**src/rtl/mem_arbiter.sv**
```systemverilog
// mem_arbiter
//   Shares one memory request port between an instruction-fetch requester (im_*)
//   and a data requester (dm_*). The request path and the response path are
//   purely combinational. Requests reach memory in the cycle they are presented,
//   and responses reach the requester in the cycle they arrive.
//
//   Responses come back in order, one per accepted request. An in-order FIFO of
//   requester IDs (0 = fetch, 1 = data) steers each response. A request is only
//   eligible while fewer than MaxOutstanding transactions are in flight. The
//   in-flight count used for this test is the registered count.
//
//   Optional feature (compile-time macro MEM_ARB_ROUND_ROBIN_EN):
//     defined   : on contention, the requester that was not granted in the most
//                 recent completed transfer wins. Out of reset, fetch is
//                 preferred.
//     undefined : fixed priority; the data requester wins any contention.
//
// Ports
//   clk_i, rst_i                   clock, synchronous active-high reset
//   im_valid_i/im_addr_i           fetch request (read only)
//   im_ready_o                     fetch request accepted this cycle
//   im_rvalid_o/im_rdata_o         fetch response
//   dm_valid_i/dm_addr_i/dm_we_i/
//   dm_wdata_i/dm_wstrb_i          data request
//   dm_ready_o                     data request accepted this cycle
//   dm_rvalid_o/dm_rdata_o         data response (reads and writes)
//   mem_valid_o/mem_addr_o/mem_we_o/
//   mem_wdata_o/mem_wstrb_o        forwarded memory request
//   mem_ready_i                    memory accepts request
//   mem_rvalid_i/mem_rdata_i       memory response, in order
module mem_arbiter #(
  parameter int AddrWidth      = 32,
  parameter int DataWidth      = 32,
  parameter int MaxOutstanding = 2
) (
  input  logic                   clk_i,
  input  logic                   rst_i,
  input  logic                   im_valid_i,
  input  logic [AddrWidth-1:0]   im_addr_i,
  output logic                   im_ready_o,
  output logic                   im_rvalid_o,
  output logic [DataWidth-1:0]   im_rdata_o,
  input  logic                   dm_valid_i,
  input  logic [AddrWidth-1:0]   dm_addr_i,
  input  logic                   dm_we_i,
  input  logic [DataWidth-1:0]   dm_wdata_i,
  input  logic [DataWidth/8-1:0] dm_wstrb_i,
  output logic                   dm_ready_o,
  output logic                   dm_rvalid_o,
  output logic [DataWidth-1:0]   dm_rdata_o,
  output logic                   mem_valid_o,
  output logic [AddrWidth-1:0]   mem_addr_o,
  output logic                   mem_we_o,
  output logic [DataWidth-1:0]   mem_wdata_o,
  output logic [DataWidth/8-1:0] mem_wstrb_o,
  input  logic                   mem_ready_i,
  input  logic                   mem_rvalid_i,
  input  logic [DataWidth-1:0]   mem_rdata_i
);

  localparam int PtrW = (MaxOutstanding > 1) ? $clog2(MaxOutstanding) : 1;
  localparam int CntW = $clog2(MaxOutstanding + 1);
  localparam logic [PtrW-1:0] PtrLast = PtrW'(MaxOutstanding - 1);
  localparam logic [CntW-1:0] CntMax  = CntW'(MaxOutstanding);
  localparam logic IdFetch = 1'b0;
  localparam logic IdData  = 1'b1;

  logic [CntW-1:0] count_q, count_d;
  logic [PtrW-1:0] wr_ptr_q, wr_ptr_d;
  logic [PtrW-1:0] rd_ptr_q, rd_ptr_d;
  logic            id_fifo_q [MaxOutstanding];
  logic            lock_q, lock_d;
  logic            lock_id_q, lock_id_d;

  logic eligible;
  logic req_valid;
  logic winner;
  logic push;
  logic pop;
  logic rsp_id;

`ifdef MEM_ARB_ROUND_ROBIN_EN
  // rr_q holds the ID that wins the next contention.
  logic rr_q, rr_d;
`endif

  // Pointers wrap explicitly so a depth of 1 works as well.
  function automatic logic [PtrW-1:0] ptr_inc(input logic [PtrW-1:0] p);
    return (p == PtrLast) ? '0 : p + PtrW'(1);
  endfunction

  // Arbitration and request forwarding.
  always_comb begin
    eligible  = !rst_i && (count_q < CntMax);
    req_valid = im_valid_i || dm_valid_i;
    winner    = dm_valid_i ? IdData : IdFetch;
    // A stalled grant stays with its owner while that owner keeps requesting.
    if (lock_q && (lock_id_q == IdData ? dm_valid_i : im_valid_i)) begin
      winner = lock_id_q;
    end else if (im_valid_i && dm_valid_i) begin
`ifdef MEM_ARB_ROUND_ROBIN_EN
      winner = rr_q;
`else
      winner = IdData;
`endif
    end

    mem_valid_o = eligible && req_valid;
    mem_addr_o  = (winner == IdData) ? dm_addr_i : im_addr_i;
    mem_we_o    = (winner == IdData) && dm_we_i;
    mem_wdata_o = (winner == IdData) ? dm_wdata_i : '0;
    mem_wstrb_o = (winner == IdData) ? dm_wstrb_i : '0;

    im_ready_o  = mem_valid_o && mem_ready_i && (winner == IdFetch);
    dm_ready_o  = mem_valid_o && mem_ready_i && (winner == IdData);
  end

  // Response steering. A response with nothing outstanding is ignored.
  always_comb begin
    push        = mem_valid_o && mem_ready_i;
    pop         = !rst_i && mem_rvalid_i && (count_q != '0);
    rsp_id      = id_fifo_q[rd_ptr_q];
    im_rvalid_o = pop && (rsp_id == IdFetch);
    dm_rvalid_o = pop && (rsp_id == IdData);
    im_rdata_o  = mem_rdata_i;
    dm_rdata_o  = mem_rdata_i;
  end

  // Next-state logic.
  always_comb begin
    count_d   = count_q;
    wr_ptr_d  = wr_ptr_q;
    rd_ptr_d  = rd_ptr_q;
    lock_d    = mem_valid_o && !mem_ready_i;
    lock_id_d = winner;
    if (push) wr_ptr_d = ptr_inc(wr_ptr_q);
    if (pop)  rd_ptr_d = ptr_inc(rd_ptr_q);
    case ({push, pop})
      2'b10:   count_d = count_q + CntW'(1);
      2'b01:   count_d = count_q - CntW'(1);
      default: count_d = count_q;
    endcase
`ifdef MEM_ARB_ROUND_ROBIN_EN
    rr_d = push ? ~winner : rr_q;
`endif
  end

  always_ff @(posedge clk_i) begin
    if (rst_i) begin
      count_q   <= '0;
      wr_ptr_q  <= '0;
      rd_ptr_q  <= '0;
      lock_q    <= 1'b0;
      lock_id_q <= IdFetch;
`ifdef MEM_ARB_ROUND_ROBIN_EN
      rr_q      <= IdFetch;
`endif
    end else begin
      count_q   <= count_d;
      wr_ptr_q  <= wr_ptr_d;
      rd_ptr_q  <= rd_ptr_d;
      lock_q    <= lock_d;
      lock_id_q <= lock_id_d;
`ifdef MEM_ARB_ROUND_ROBIN_EN
      rr_q      <= rr_d;
`endif
    end
  end

  // ID storage carries no reset; only entries below count_q are ever read.
  always_ff @(posedge clk_i) begin
    if (push) id_fifo_q[wr_ptr_q] <= winner;
  end

endmodule

```
**config.mk**
```make
export PLATFORM = ihp-sg13g2
export DESIGN_NAME = mem_arbiter
export DESIGN_NICKNAME = d
export VERILOG_FILES = /design/src/rtl/mem_arbiter.sv
export SDC_FILE = /design/constraint.sdc
export NUM_CORES = 1
export LEC_CHECK = 0
export ABC_AREA = 1
export BUFFER_PORTS_ARGS = -buffer_cell sg13g2_buf_4
export CAP_MARGIN = 20
export CORE_ASPECT_RATIO = 1.1
export CORE_MARGIN = 20
export CORE_UTILIZATION = 32
export CTS_CLUSTER_SIZE = 4
export DETAILED_ROUTE_END_ITERATION = 12
export PLACE_DENSITY = 0.95
export SYNTH_ARGS = -nofsm -noshare
export SYNTH_HDL_FRONTEND = slang
export SYNTH_SLANG_ARGS = --single-unit
```
**constraint.sdc**
```tcl
create_clock -name clk_i -period 1.5 [get_ports clk_i]
set_input_delay 0.15 -clock clk_i [delete_from_list [all_inputs] [get_ports clk_i]]
set_output_delay 0.15 -clock clk_i [all_outputs]
set_load 0.05 [all_outputs]
```
**ihp-sg13g2_excerpts/config.mk**
```make
# Some lines of ihp-sg13g2/config.mk
# A value set with ?= is a default, which the design's own settings replace.
export DONT_USE_CELLS += \
sg13g2_lgcp_1 \
sg13g2_sighold \
sg13g2_slgcp_1 \
sg13g2_dfrbp_2
export IO_PLACER_V ?= Metal2
export IO_PLACER_H ?= Metal3
export MIN_ROUTING_LAYER    ?= Metal2
export MAX_ROUTING_LAYER    ?= Metal5
```
**ihp-sg13g2_excerpts/tech.lef**
```lef
# Some lines of ihp-sg13g2/lef/sg13g2_tech.lef
LAYER Metal1
  TYPE ROUTING ;
  DIRECTION HORIZONTAL ;
  PITCH 0.42 ;
  WIDTH 0.16 ;
END Metal1
LAYER Metal2
  TYPE ROUTING ;
  DIRECTION VERTICAL ;
  PITCH 0.48 ;
  WIDTH 0.20 ;
END Metal2
LAYER Metal3
  TYPE ROUTING ;
  DIRECTION HORIZONTAL ;
  PITCH 0.42 ;
  WIDTH 0.20 ;
END Metal3
LAYER Metal4
  TYPE ROUTING ;
  DIRECTION VERTICAL ;
  PITCH 0.48 ;
  WIDTH 0.20 ;
END Metal4
LAYER Metal5
  TYPE ROUTING ;
  DIRECTION HORIZONTAL ;
  PITCH 0.42 ;
  WIDTH 0.20 ;
END Metal5
# Some lines of ihp-sg13g2/lef/sg13g2_stdcell.lef
SITE CoreSite
  CLASS CORE ;
  SIZE 0.48 BY 3.78 ;
END CoreSite
```
**ihp-sg13g2_excerpts/setRC.tcl**
```tcl
# Some lines of ihp-sg13g2/setRC.tcl
# kohm/um and pF/um, for estimates until the routed wires are extracted.
set_layer_rc -layer Metal2 -resistance 2.53519E-03 -capacitance 1.69121E-04
set_layer_rc -layer Metal3 -resistance 1.54329E-03 -capacitance 1.82832E-04
set_layer_rc -layer Metal4 -resistance 6.31424E-04 -capacitance 1.66454E-04
set_layer_rc -layer Metal5 -resistance 6.84051E-04 -capacitance 8.57431E-05
set_wire_rc -signal -resistance 2.07259E-03 -capacitance 1.73072E-04
set_wire_rc -clock -resistance 2.48603E-03 -capacitance 1.44812E-04
```
**ihp-sg13g2_excerpts/cells.lib**
```liberty
/* An excerpt, not the whole library; the values are those that the flow read. It holds, for a
   selection of cell families, the type with the most instances after synthesis of the first run. It
   also covers part of the worst setup path after layout of the first run. Delay tables are given
   for some arcs of that path, cut to the rows and columns near its slews and loads. Where several
   tables fit an arc's edges, the slowest sets its delay; tables that set no delay on this path are
   left out. Everything else is left out. */
/* ihp-sg13g2/lib/sg13g2_stdcell_typ_1p20V_25C.lib */
library (sg13g2_stdcell_typ_1p20V_25C) {
  delay_model : table_lookup;
  capacitive_load_unit (1,pf);
  leakage_power_unit : "1pW";
  time_unit : "1ns";
  voltage_unit : "1V";
  nom_temperature : 25;
  nom_voltage : 1.2;
  operating_conditions (sg13g2_stdcell_typ_1p20V_25C) {
    process : 1;
    temperature : 25;
    voltage : 1.2;
  }
  lu_table_template (TIMING_DELAY_7x7ds1) {
    variable_1 : input_net_transition;
    variable_2 : total_output_net_capacitance;
  }
  cell (sg13g2_buf_1) {
    area : 7.2576;
    cell_leakage_power : 110.317;
    pin (X) {
      direction : "output";
      function : "A";
    }
    pin (A) {
      direction : "input";
      capacitance : 0.00226339;
      rise_capacitance : 0.00229273;
      fall_capacitance : 0.00223405;
    }
  }
  cell (sg13g2_buf_2) {
    area : 9.072;
    pin (X) {
      direction : "output";
      function : "A";
      timing () {
        related_pin : "A";
        timing_sense : positive_unate;
        timing_type : combinational;
        cell_rise (TIMING_DELAY_7x7ds1) {
          index_1 ("0.0186, 0.0966");
          index_2 ("0.001, 0.0468");
          values ( \
            "0.0560683, 0.126202", \
            "0.0935084, 0.164723" \
          );
        }
      }
    }
    pin (A) {
      direction : "input";
      capacitance : 0.00261926;
      rise_capacitance : 0.002663;
      fall_capacitance : 0.00257552;
    }
  }
  cell (sg13g2_buf_4) {
    area : 14.5152;
    pin (X) {
      direction : "output";
      function : "A";
      timing () {
        related_pin : "A";
        timing_sense : positive_unate;
        timing_type : combinational;
        cell_fall (TIMING_DELAY_7x7ds1) {
          index_1 ("0.0186, 0.0966, 0.174");
          index_2 ("0.001, 0.0936");
          values ( \
            "0.0624446, 0.126646", \
            "0.0998451, 0.165055", \
            "0.124525, 0.191821" \
          );
        }
      }
    }
    pin (A) {
      direction : "input";
      capacitance : 0.00370215;
      rise_capacitance : 0.0038592;
      fall_capacitance : 0.00354511;
    }
  }
  cell (sg13g2_dfrbpq_1) {
    area : 48.9888;
    pin (Q) {
      direction : "output";
      function : "IQ";
      timing () {
        related_pin : "CLK";
        timing_sense : non_unate;
        timing_type : rising_edge;
        cell_rise (TIMING_DELAY_7x7ds1) {
          index_1 ("0.0186, 0.0966, 0.174");
          index_2 ("0.001, 0.0234, 0.039");
          values ( \
            "0.156312, 0.221556, 0.264872", \
            "0.193883, 0.259702, 0.303134", \
            "0.219552, 0.28525, 0.328671" \
          );
        }
      }
    }
    pin (CLK) {
      direction : "input";
      capacitance : 0.00276968;
      rise_capacitance : 0.00296935;
      fall_capacitance : 0.00253673;
    }
    pin (D) {
      direction : "input";
      capacitance : 0.00141962;
      rise_capacitance : 0.00140953;
      fall_capacitance : 0.00142972;
    }
    pin (RESET_B) {
      direction : "input";
      capacitance : 0.00508666;
      rise_capacitance : 0.00509659;
      fall_capacitance : 0.00507838;
    }
    ff (IQ,IQN) {
      clear : "RESET_B'";
      clocked_on : "CLK";
      next_state : "D";
    }
  }
  cell (sg13g2_mux2_1) {
    area : 18.144;
    cell_leakage_power : 246.339;
    pin (X) {
      direction : "output";
      function : "(!S*A0)+(S*A1)";
      timing () {
        related_pin : "S";
        timing_sense : negative_unate;
        timing_type : combinational;
        when : "(A0 * !A1)";
        cell_fall (TIMING_DELAY_7x7ds1) {
          index_1 ("0.174, 0.3294");
          index_2 ("0.001, 0.0234");
          values ( \
            "0.193266, 0.259153", \
            "0.223782, 0.289763" \
          );
        }
      }
    }
    pin (A0) {
      direction : "input";
      capacitance : 0.00278055;
      rise_capacitance : 0.00282301;
      fall_capacitance : 0.00273808;
    }
    pin (A1) {
      direction : "input";
      capacitance : 0.00288461;
      rise_capacitance : 0.0029269;
      fall_capacitance : 0.00284232;
    }
    pin (S) {
      direction : "input";
      capacitance : 0.00505031;
      rise_capacitance : 0.00509659;
      fall_capacitance : 0.00500403;
    }
  }
  cell (sg13g2_nand2_1) {
    area : 7.2576;
    cell_leakage_power : 81.2456;
    pin (Y) {
      direction : "output";
      function : "!(A*B)";
      timing () {
        related_pin : "A";
        timing_sense : negative_unate;
        timing_type : combinational;
        cell_rise (TIMING_DELAY_7x7ds1) {
          index_1 ("0.0186, 0.0966");
          index_2 ("0.001, 0.0234");
          values ( \
            "0.022718, 0.0868603", \
            "0.0437056, 0.129513" \
          );
        }
      }
    }
    pin (A) {
      direction : "input";
      capacitance : 0.00288593;
      rise_capacitance : 0.00292764;
      fall_capacitance : 0.00284422;
    }
    pin (B) {
      direction : "input";
      capacitance : 0.00297812;
      rise_capacitance : 0.00309603;
      fall_capacitance : 0.0028602;
    }
  }
  cell (sg13g2_nor2b_1) {
    area : 9.072;
    cell_leakage_power : 130.258;
    pin (Y) {
      direction : "output";
      function : "!(A+!B_N)";
    }
    pin (A) {
      direction : "input";
      capacitance : 0.00292348;
      rise_capacitance : 0.00299738;
      fall_capacitance : 0.00284958;
    }
    pin (B_N) {
      direction : "input";
      capacitance : 0.00226593;
      rise_capacitance : 0.00229613;
      fall_capacitance : 0.00223574;
    }
  }
}
```
# Word-level counts from Yosys, hierarchy flattened
# Memory sizes are Yosys's and may differ from the RTL's. A register that Yosys moved wholly into a read port is not among the register bits.
# Cells that the tools add are included.
# totals
reg_bits,6
latchBits,0
mem_bits_ro,0
ramBits,2
mem_count,1
# memory_table
name,depth,word_bits,read_ports,rd_clocked_by_memory_dff,wr,line_no,source
id_fifo_q,2,1,1,1,1,71,logic id_fifo_q [MaxOutstanding];
# op_classes
mux,14
addsub,4
n_bitwise,2
n_reduce_logical,18
div,0
mul,0
eq_ne,2
shifts,0
order_cmp,1
# op_table
operator,count
$mux W32,2
$logic_and A1 B1 Y1,13
$mux W1,10
$mux W4,1
$pmux W2 S2,1
$reduce_bool A2 Y1,2
$add A1 B1 Y1 const B,2
$add A2 B1 Y2 const B,1
$eq A2 B1 Y1 const B,1
$eq A2 B2 Y1 const B,1
$logic_not A1 Y1,2
$lt A2 B2 Y1 const B,1
$not A1 Y1,2
$sub A2 B1 Y2 const B,1
$logic_or A1 B1 Y1,1

# Logic depth before layout (Yosys ltp)
# Gate-level depths: netlist of the first run.
# depth
ltp_word,6
depth_mapped,8

# Worst setup path after synthesis of the first run
# Ideal clock, no wire load.
# synth_path
path_type,flip-flop to flip-flop
start,register count_q[1]
end,memory id_fifo_q[0]
setup_time_ns,0.151
synth_period_minus_slack_ns,1.097
required_ns,1.349
path_slack_ns,0.403
arrival_time_ns,0.946
stages_incl_launch_ff,5
n_path_buf,0
cell_sequence,dfrbpq_1 nor2_2 nand3_1 a21oi_1 a22oi_1
# synth_between
elab_chain_cells,6
# synth_rtl
element,line_no,source
start: declaration,68,"logic [CntW-1:0] count_q, count_d;"
start signal: assignment,159,count_q <= count_d;
$lt A2 B2 Y1,94,eligible = !rst_i && (count_q < CntMax);
$logic_and A1 B1 Y1,94,
$logic_and A1 B1 Y1,108,mem_valid_o = eligible && req_valid;
$logic_and A1 B1 Y1,120,push = mem_valid_o && mem_ready_i;
$mux W1,172,if (push) id_fifo_q[wr_ptr_q] <= winner;
$mux W1 (implied by the code),172,
end: declaration,71,
# Every way passes these cells.

# Final worst setup path of the first run
# layout_path
start,register lock_q
end,output port mem_addr_o[26]
# layout_between
elab_chain_cells,3
# layout_rtl
element,line_no,source
start: declaration,72,"logic lock_q, lock_d;"
start signal: assignment,162,lock_q <= lock_d;
$logic_and A1 B1 Y1,98,if (lock_q && (lock_id_q == IdData ? dm_valid_i : im_valid_i)) begin
$mux W1,98,
$mux W32,109,mem_addr_o = (winner == IdData) ? dm_addr_i : im_addr_i;
end: declaration,52,"output logic [AddrWidth-1:0] mem_addr_o,"
# Every way passes these cells.

# Use of the excerpt's cells after synthesis of the first run
# synth_cells_by_type
cell,count,area_um2
buf_1,64,464.5
nor2b_1,38,344.7
mux2_1,32,580.6
nand2_1,12,87.1
dfrbpq_1,9,440.9
buf_2,4,36.3
types not in the excerpt (17),44,449.9
total,203,2404.0

# Cell delays on the worst setup path of the routed design of the first run
# Extracted parasitics: loads include the wires, and delays are computed at the effective capacitance, not at the whole load.
# layout_launch
path_type,flip-flop to output port
launch_clk_at_ns,0.1682
# layout_path_arcs
cell,pins,edge_in_out,input_wire_delay_ns,input_transition_ns,fanout,output_load_pF,cell_delay_ns,out_arrival_ns
dfrbpq_1,CLK->Q,rise->rise,0.0000,0.0410,1,0.0066,0.1833,0.3515
nand3b_1,C->Y,rise->fall,0.0001,0.0371,2,0.0086,0.1127,0.4643
nand2_1,A->Y,fall->rise,0.0000,0.0945,2,0.0093,0.0746,0.5389
buf_2,A->X,rise->rise,0.0001,0.0591,8,0.0369,0.1307,0.6697
buf_1,A->X,rise->rise,0.0004,0.0845,8,0.0514,0.2216,0.8918
mux2_1,S->X,rise->fall,0.0006,0.2136,1,0.0078,0.2209,1.1132
buf_4,A->X,fall->fall,0.0001,0.0469,1,0.0564,0.1140,1.2274
# layout_path_end
arrival_time_ns,1.2282
required_ns,1.3500
path_slack_ns,0.1218

==> results.py, run 1 <==
metrics = {
    "clock_tree": {
        "htree_levels": 1,
        "cts_tree": "done",
        "cts.sinks": 9,
        "cts.repair.resized": 0,
        "numCtsBuffers": 3,
        "path_clk_slew_ps": 40,
        "clk_latency_ps": 170,
        "cts_root_buf": "buf_4",
        "clockBufferDepth": 2,
        "cts_setup_buffers": 0,
        "cts_hold_buf": 0,
    },
    "cells_and_area": {
        "finalInstanceArea_mm2": 0.004639,
        "syn_to_final_growth_pct": 92.98,
        "num-nets-final": 477,
        "num_antenna_cells": 0,
        "drive_gt1_share_pct": 57.27,
    },
    "power_and_ir_drop": {
        "p_total_uw": 1267,
        "switching_share_pct": 36.07,
        "seq_power_share_pct": 30.8,
        "p_clk_share_pct": 10.4,
        "power_density_mw_per_mm2": 273.2,
        "leakagePower_uw": 0.2084,
        "p_int_uw": 810.0,
        "vdd_drop_max_uv": 4940,
        "p_switching_uw": 457.2,
        "power_frac_comb_pct": 58.8,
    },
    "status": {
        "status": "complete, no violations",
    },
    "critical_path": {
        "critPathMaxFanout": 8,
        "path_class": "register to output pin",
        "cp_data_required_time_ps": 1350,
        "worstPathArrival_ps": 1230,
        "timing.rr.end": "count_q[0]",
        "crit_path_start": "lock_q",
        "rr_worst_depth": 7,
        "cp-start-kind": "register",
        "crit-reg2reg-launch": "count_q[1]",
        "r2r_slack_ps": 590,
        "cp-end-kind": "output pin",
        "cp-endpoint": "mem_addr_o[26]",
    },
    "sta": {
        "tns_ps": 0,
        "rsz0062_at_grt": "no",
        "finClkSkew_ps": 4.274,
        "maxSlewViolCount": 0,
        "finalHoldViolCount": 0,
        "setup_violations": 0,
        "slew_headroom_pct": 91.26,
        "fin_crit_ps": 1378,
        "post-route-period-util_pct": 91.88,
        "max_freq_mhz": 725.6,
        "drv_fanout": 0,
        "worst_pin_slew_ps": 219.1,
        "whs_ps": 116.7,
    },
    "placed_design": {
        "post_dp_cell_area_mm2": 0.004590,
        "place.gp.congestion": 0.6469,
        "hpwl_mm": 10.02,
        "place.port_buffers": 180,
    },
    "detailed_routing": {
        "avgRoutedWirePerCell_um": 31.32,
        "dr.pass1.iters": 4,
        "drc_errors": 0,
        "dr_total_vias": 1567,
        "drt_iter0_drc": 77,
        "routed_wl_mm": 10.56,
        "antenna_left": 0,
        "viasPerCell": 4.650,
    },
    "yosys": {
        "yosysUniqueCellTypes": 23,
        "postSynthCellCount": 203,
        "ys_warn_count": 1,
        "avgSynthCellArea_um2": 11.84,
        "yosysSeqAreaShare_pct": 18.34,
        "netlist_area_mm2": 0.002404,
        "ys_ff_latch": 9,
    },
    "die": {
        "die_w_um": 122.6,
        "start_util_pct": 33.69,
        "die_h_um": 130.9,
        "boundaryPins": 277,
        "die_area_mm2": 0.01605,
        "taps": 0,
        "fp-row-count": 23,
        "core-area_mm2": 0.007136,
    },
    "global_routing": {
        "grt_pass1_wl_mm": 14.93,
        "track_usage_pct": 8.837,
        "antenna_found_initial": 0,
        "grt_max_degree": 9,
        "gr-total-overflow": 0,
        "grt_pass1_vias": 1689,
    },
    "hold_path": {
        "hold_path_class": "input port to register",
    },
    "flow_run": {
        "drv_cap": 0,
    },
}
[cell type report]
| class | instances | area, um^2 |
|---|---|---|
| Clock buffer | 3 | 43.55 |
| Inverter | 8 | 45.36 |
| Fill cell | 363 | 2497 |
| Multi-Input combinational cell | 113 | 1315 |
| Clock inverter | 1 | 5.443 |
| Timing Repair Buffer | 194 | 2723 |
| Sequential cell | 9 | 440.9 |
| Tie cell | 9 | 65.32 |
[Yosys cell counts]
cell / count / area share, %
nand3b_1: 1 / 0.53
inv_1: 7 / 1.6
nand2_2: 4 / 1.8
nor2_1: 10 / 3.0
nor2b_1: 38 / 14
xor2_1: 1 / 0.60
nand3_1: 2 / 0.75
o21ai_1: 2 / 0.75
buf_2: 4 / 1.5
xnor2_1: 1 / 0.60
nor3_2: 2 / 1.4
nor2_2: 1 / 0.45
a22oi_1: 1 / 0.45
buf_8: 4 / 3.9
inv_2: 1 / 0.30
buf_1: 64 / 19
and2_1: 1 / 0.38
mux2_1: 32 / 24
tiehi: 1 / 0.30
a21oi_1: 4 / 1.5
nor3_1: 1 / 0.38
nand2_1: 12 / 3.6
dfrbpq_1: 9 / 18
[kinds of logic (layout without fill, tap and decap cells)]
logic type / count (synthesis) / after routing / share of synthesized area [%]
AOI/OAI and AO/OA: 7 / 7 / 2.715
and+or+nand+nor: 72 / 72 / 26.64
DFF: 9 / 9 / 18.34
buffers and inverters: 80 / 206 / 26.64
other: 1 / 9 / 0.3019
xor gates and xnor gates: 2 / 2 / 1.208
muxes: 32 / 32 / 24.15
[worst max-delay path, cell delays in order (launching register included)]
cell and delay, ps:
dfrbpq_1 180, nand3b_1 110, nand2_1 70, buf_2 130, buf_1 220, mux2_1 220
buf_4 110
[cells in the final DEF, fill, tap and decap left out]
cell,n
dfrbpq_1,9
nand2_2,4
buf_2,1
nor2_1,10
and2_1,1
nand3_1,2
nor2b_1,38
nor3_2,2
buf_4,184
mux2_1,32
a22oi_1,1
nor2_2,1
inv_2,1
tiehi,9
nand2_1,12
nand3b_1,1
buf_1,12
xnor2_1,1
a21oi_1,4
xor2_1,1
inv_1,8
nor3_1,1
o21ai_1,2
[power by group through the flow]
stage | Clock (uW) | Sequential (uW) | Combinational (uW)
3_3_place_gp | 0 | 392 | 736
6_report | 132 | 390 | 745
2_1_floorplan | 0 | 389 | 594
3_5_place_dp | 0 | 393 | 750
4_1_cts | 135 | 390 | 751
5_1_grt | 146 | 392 | 785
[per-layer routing]
layer	track usage (%)	wire length (um)	share of wire [%]
Metal5	0	0	0
Metal2	21.48	5605	53
Metal4	0.1753	66	0.63
Metal3	14.58	4883	46
[through the flow]
stage                     utilization [%]  cells  setup WS, ps
final                               65.01    337         121.8
after global routing                65.01    337         26.66
after CTS                           65.01    337         117.3
after detailed placement            64.33    333         261.6
after global placement              64.33    333         318.9
after floorplan                         -    211         402.7
[how the worst min path moves through the flow]
| stage | cells past startpoint | slack [ps] | endpoint | start |
|---|---|---|---|---|
| 6_report | 2 | 120 | lock_q | mem_ready_i |
| 5_1_grt | 2 | 120 | lock_q | mem_ready_i |
| 4_1_cts | 2 | 110 | lock_q | mem_ready_i |
| 3_5_place_dp | 2 | 290 | id_fifo_q[1] | id_fifo_q[1] |
| 3_3_place_gp | 2 | 280 | id_fifo_q[1] | id_fifo_q[1] |
| 2_1_floorplan | 1 | 200 | count_q[1] | rst_i |
(Power assumes the default switching activity.)
==> run 2: changes to the inputs <==
--- a/config.mk
+++ b/config.mk
@@ -13,7 +13,7 @@
 export CORE_UTILIZATION = 32
 export CTS_CLUSTER_SIZE = 4
 export DETAILED_ROUTE_END_ITERATION = 12
-export PLACE_DENSITY = 0.95
+export PLACE_DENSITY = 0.89
 export SYNTH_ARGS = -nofsm -noshare
 export SYNTH_HDL_FRONTEND = slang
 export SYNTH_SLANG_ARGS = --single-unit
==> run 2 against run 1 <==
  * Critical path depth stayed put
  * Sequential power about the same
  * Maximum frequency is 5.1% higher
  * Design area is 0.23% higher
  * Flip-flop and latch count unchanged
  * Routed wire length is 2.1% lower
  * Combinational power hardly changed
  * Largest power group unchanged
  * Highest routed layer unchanged
==> results.py, run 2 (synthesis results as in run 1) <==
metrics = {
    "status": {
        "status": "complete, no violations",
    },
    "sta": {
        "rsz0062_at_grt": "no",
        "drv_fanout": 0,
        "finClkSkew_ps": 4.466,
        "maxSlewViolCount": 0,
        "slew_headroom_pct": 90.85,
        "max_freq_mhz": 762.3,
        "fin_crit_ps": 1312,
        "finalHoldViolCount": 0,
        "tns_ps": 0,
        "whs_ps": 120.3,
        "post-route-period-util_pct": 87.46,
        "setup_violations": 0,
        "worst_pin_slew_ps": 229.3,
    },
    "die": {
        "die_h_um": 130.9,
        "core-area_mm2": 0.007136,
        "die_w_um": 122.6,
        "taps": 0,
        "start_util_pct": 33.69,
        "boundaryPins": 277,
        "die_area_mm2": 0.01605,
        "fp-row-count": 23,
    },
    "detailed_routing": {
        "antenna_left": 0,
        "routed_wl_mm": 10.34,
        "drc_errors": 0,
        "dr_total_vias": 1583,
        "avgRoutedWirePerCell_um": 30.67,
        "drt_iter0_drc": 66,
        "dr.pass1.iters": 4,
        "viasPerCell": 4.697,
    },
    "global_routing": {
        "grt_pass1_wl_mm": 14.59,
        "gr-total-overflow": 0,
        "grt_max_degree": 9,
        "antenna_found_initial": 0,
        "track_usage_pct": 8.543,
        "grt_pass1_vias": 1753,
    },
    "power_and_ir_drop": {
        "p_clk_share_pct": 10.6,
        "leakagePower_uw": 0.2084,
        "seq_power_share_pct": 30.6,
        "vdd_drop_max_uv": 1674,
        "p_total_uw": 1271,
        "power_frac_comb_pct": 58.7,
        "p_int_uw": 811.7,
        "p_switching_uw": 458.6,
        "switching_share_pct": 36.09,
        "power_density_mw_per_mm2": 273.2,
    },
    "flow_run": {
        "drv_cap": 0,
    },
    "cells_and_area": {
        "num-nets-final": 477,
        "drive_gt1_share_pct": 57.57,
        "finalInstanceArea_mm2": 0.004650,
        "nFillCells": 378,
        "num_antenna_cells": 0,
        "final_common_cell": "buf_4",
        "final_cell_mix": "183 x buf_4, 38 x nor2b_1, 32 x mux2_1, 12 x nand2_1, 11 x buf_1",
        "syn_to_final_growth_pct": 93.43,
    },
    "placed_design": {
        "place.port_buffers": 180,
        "post_dp_cell_area_mm2": 0.004601,
        "hpwl_mm": 9.724,
        "place.gp.congestion": 0.6465,
    },
    "clock_tree": {
        "numCtsBuffers": 3,
        "cts.sinks": 9,
        "cts_hold_buf": 0,
        "cts_root_buf": "buf_4",
        "cts_setup_buffers": 0,
        "cts_tree": "done",
        "cts.repair.resized": 0,
        "clk_latency_ps": 170,
        "path_clk_slew_ps": 40,
        "clockBufferDepth": 2,
        "htree_levels": 1,
    },
    "critical_path": {
        "path_class": "register to output pin",
        "cp-end-kind": "output pin",
        "worstPathArrival_ps": 1160,
        "cp_data_required_time_ps": 1350,
        "critPathMaxFanout": 8,
        "cp-start-kind": "register",
    },
    "hold_path": {
        "hold_path_class": "input port to register",
    },
}
==> run 2: changes by cell type in the layout (fill, tap and decap cells not counted) <==
| cell | delta |
|---|---|
| buf_4 | -1 |
| buf_1 | -1 |
| buf_8 | +1 |
| buf_2 | +1 |
==> run 2: critical path, cell delays in order (launching register included) <==
cell and delay (ps):
dfrbpq_1 170, nand3b_1 80, nand2_1 150, buf_1 180
buf_1 160, nor2b_1 100, buf_4 150
==> run 2: per-layer routing <==
metal / routed length [um] / part of all wire [%] / up-vias / track usage (%)
Metal1: - / - / 843 / -
Metal2: 5671 / 55 / 732 / 21.42
Metal3: 4621 / 45 / 8 / 13.69
Metal4: 43 / 0.42 / 0 / 0.05845
Metal5: 0 / 0 / - / 0
==> run 2: path summary, 6_finish.rpt <==
check / from / endpoint / slack, ps / cells past startpoint
max reg2reg: count_q[1] / count_q[0] / 560 / 7
max: lock_id_q / mem_wdata_o[25] / 190 / 6
min: mem_ready_i / lock_q / 120 / 2
min reg2reg: id_fifo_q[1] / id_fifo_q[1] / 300 / 2
==> run 2: final cells by class <==
| class | count | area (um^2) | share of cell area, % |
|---|---|---|---|
| Timing Repair Buffer | 194 | 2734 | 58.80 |
| Sequential cell | 9 | 440.9 | 9.481 |
| Clock inverter | 1 | 5.443 | 0.1171 |
| Tie cell | 9 | 65.32 | 1.405 |
| Clock buffer | 3 | 43.55 | 0.9364 |
| Multi-Input combinational cell | 113 | 1315 | 28.29 |
| Inverter | 8 | 45.36 | 0.9754 |
==> run 2: power by group through the flow <==
stage | logic (uW) | clock network (uW) | registers (uW)
finish | 746 | 135 | 389
global route | 785 | 149 | 393
CTS | 754 | 137 | 390
detailed placement | 751 | 0 | 394
global placement | 739 | 0 | 392
floorplan | 594 | 0 | 389
==> run 2: through the flow <==
stage | utilization [%] | std cells | setup slack [ps]
after floorplan | - | 211 | 402.7
after global placement | 64.48 | 333 | 365.2
after detailed placement | 64.48 | 333 | 333.8
after CTS | 65.17 | 337 | 172.9
after global routing | 65.17 | 337 | 83.67
final | 65.17 | 337 | 188.2
==> run 3: changes to the inputs <==
--- a/config.mk
+++ b/config.mk
@@ -10,10 +10,10 @@
 export CAP_MARGIN = 20
 export CORE_ASPECT_RATIO = 1.1
 export CORE_MARGIN = 20
-export CORE_UTILIZATION = 32
+export CORE_UTILIZATION = 30
 export CTS_CLUSTER_SIZE = 4
 export DETAILED_ROUTE_END_ITERATION = 12
-export PLACE_DENSITY = 0.89
+export PLACE_DENSITY = 0.84
 export SYNTH_ARGS = -nofsm -noshare
 export SYNTH_HDL_FRONTEND = slang
 export SYNTH_SLANG_ARGS = --single-unit
==> constraint.sdc (replaced) <==
create_clock -name clk_i -period 1.36 [get_ports clk_i]
set_input_delay 0.136 -clock clk_i [delete_from_list [all_inputs] [get_ports clk_i]]
set_output_delay 0.136 -clock clk_i [all_outputs]
set_load 0.01 [all_outputs]
==> run 3 against run 2 <==
  * Utilization down 5.0 points
  * Sequential share of layout area about the same
  * Design area down 0.35%
  * Worst hold slack worse by 17 ps
  * Die area up 4.5%
  * Sequential power up 11%
  * Clock skew about the same
  * Flip-flop and latch count unchanged
  * Register-to-register slack worse by 100 ps
  * Total power down 6.7%
  * Routed wire length down 1.1%
  * Combinational power down 19%
==> results.py, run 3 (synthesis results as in run 1) <==
metrics = {
    "status": {
        "status": "complete, no violations",
    },
    "flow_run": {
        "drv_cap": 0,
    },
    "clock_tree": {
        "cts.repair.resized": 0,
        "clockBufferDepth": 2,
        "htree_levels": 1,
        "cts_hold_buf": 0,
        "clk_latency_ps": 170,
        "cts_tree": "done",
        "path_clk_slew_ps": 40,
        "cts_root_buf": "buf_4",
        "numCtsBuffers": 3,
        "cts_setup_buffers": 0,
        "cts.sinks": 9,
    },
    "die": {
        "boundaryPins": 277,
        "taps": 0,
        "fp-row-count": 24,
        "die_w_um": 125.4,
        "die_h_um": 133.9,
        "die_area_mm2": 0.01678,
        "start_util_pct": 31.19,
        "core-area_mm2": 0.007708,
    },
    "sta": {
        "post-route-period-util_pct": 91.37,
        "setup_violations": 0,
        "whs_ps": 103.0,
        "slew_headroom_pct": 91.85,
        "worst_pin_slew_ps": 204.3,
        "finClkSkew_ps": 4.042,
        "drv_fanout": 0,
        "max_freq_mhz": 804.7,
        "tns_ps": 0,
        "rsz0062_at_grt": "no",
        "finalHoldViolCount": 0,
        "maxSlewViolCount": 0,
        "setup_ws_ps": 117.4,
        "fin_crit_ps": 1243,
    },
    "global_routing": {
        "grtUsagemetal2_pct": 19.17,
        "antenna_found_initial": 0,
        "grt_pass1_wl_mm": 14.21,
        "grtUsagemetal4_pct": 0.08569,
        "grt_max_degree": 9,
        "grt.busiest_layer": "Metal2",
        "metal3_usage_pct": 13.49,
        "track_usage_pct": 8.004,
        "gr-total-overflow": 0,
        "grt_pass1_vias": 1737,
    },
    "cells_and_area": {
        "post-route-util_pct": 60.12,
        "num_antenna_cells": 0,
        "nFillCells": 444,
        "final_cell_mix": "184 x buf_4, 38 x nor2b_1, 32 x mux2_1, 12 x nand2_1, 10 x nor2_1",
        "drive_gt1_share_pct": 59.10,
        "final_common_cell": "buf_4",
        "num-nets-final": 475,
        "syn_to_final_growth_pct": 92.75,
    },
    "placed_design": {
        "place_ws_ps": 183.0,
        "place.gp.congestion": 0.6150,
        "hpwl_mm": 9.637,
        "place.port_buffers": 180,
    },
    "hold_path": {
        "hold_path_class": "input port to register",
        "hp-start": "mem_ready_i",
    },
    "critical_path": {
        "r2r_slack_ps": 460,
        "path_delay_family": "buffers and inverters",
        "critPathMaxFanout": 8,
        "cp_common_cell": "buf_2",
        "crit-reg2reg-launch": "count_q[1]",
        "cp_data_required_time_ps": 1220,
        "cp-end-kind": "output pin",
        "path_class": "register to output pin",
        "crit_path_top_delay_cell": "dfrbpq_1",
        "cp_num_buf_inv": 4,
        "cp-start-kind": "register",
        "crit_chain": "nand3b_1 -> nand2_1 -> buf_2 -> buf_1 -> buf_2 -> nor2b_1 -> buf_4",
        "crit_path_start": "lock_id_q",
        "crit_path_max_incr_delay_ps": 170,
        "worstPathArrival_ps": 1110,
    },
    "power_and_ir_drop": {
        "vdd_drop_max_uv": 5558,
        "leakagePower_uw": 0.2405,
        "p_clk_share_pct": 12.7,
        "switching_share_pct": 25.00,
        "p_switching_uw": 296.3,
        "seq_power_share_pct": 36.3,
        "power_density_mw_per_mm2": 255.8,
        "power_frac_comb_pct": 51.0,
        "p_int_uw": 888.7,
    },
    "detailed_routing": {
        "metal3_length_mm": 4.732,
        "dr_total_vias": 1576,
        "dr.pass1.iters": 4,
        "drc_errors": 0,
        "drt_iter0_drc": 53,
        "antenna_left": 0,
        "routed_wl_mm": 10.22,
        "metal2Wirelength_mm": 5.389,
        "metal4_wirelength_um": 100,
        "viasPerCell": 4.704,
        "avgRoutedWirePerCell_um": 30.51,
    },
}
-- run 3: routing by layer --
layer,share of wire (%),vias to the layer above
Metal1,-,841
Metal2,53,719
Metal3,46,16
Metal4,0.98,0
Metal5,0,-
-- run 3: power by group through the flow --
stage	sequential [uW]	clock, uW	combinational [uW]
floorplan	429	0	303
finish	430	151	604
detailed placement	435	0	606
global placement	433	0	595
global route	432	166	649
CTS	430	155	608
-- run 3: final timing paths --
path                      to  cells past startpoint
max          mem_wdata_o[18]                      7
min                   lock_q                      2
max reg2reg       count_q[0]                      7
min reg2reg     id_fifo_q[1]                      2
-- run 3: area by class of cell --
| class | count | area (um^2) | share of cell area, % |
|---|---|---|---|
| repair buffers | 192 | 2718 | 58.65 |
| clock buffers | 3 | 43.55 | 0.9397 |
| multi-input cells | 113 | 1315 | 28.39 |
| flip-flops and latches | 9 | 440.9 | 9.514 |
| inverters | 8 | 45.36 | 0.9789 |
| clock inverters | 1 | 5.443 | 0.1175 |
| tie cells | 9 | 65.32 | 1.410 |
-- run 3: through the flow --
stage / instances / area [um^2] / total power (uW)
after floorplan: 211 / 2462 / 732.3
after global placement: 331 / 4572 / 1028
after detailed placement: 331 / 4572 / 1041
after CTS: 335 / 4621 / 1194
after global routing: 335 / 4634 / 1247
final: 335 / 4634 / 1185
-- run 3: worst register-to-register path, stage delays in order (launching register included) --
cell	delay (ps)
dfrbpq_1	230
nor2_2	70
nand3_1	200
nand2_2	80
nand2_2	70
nand2_2	40
nand2_2	40
nor2_1	50
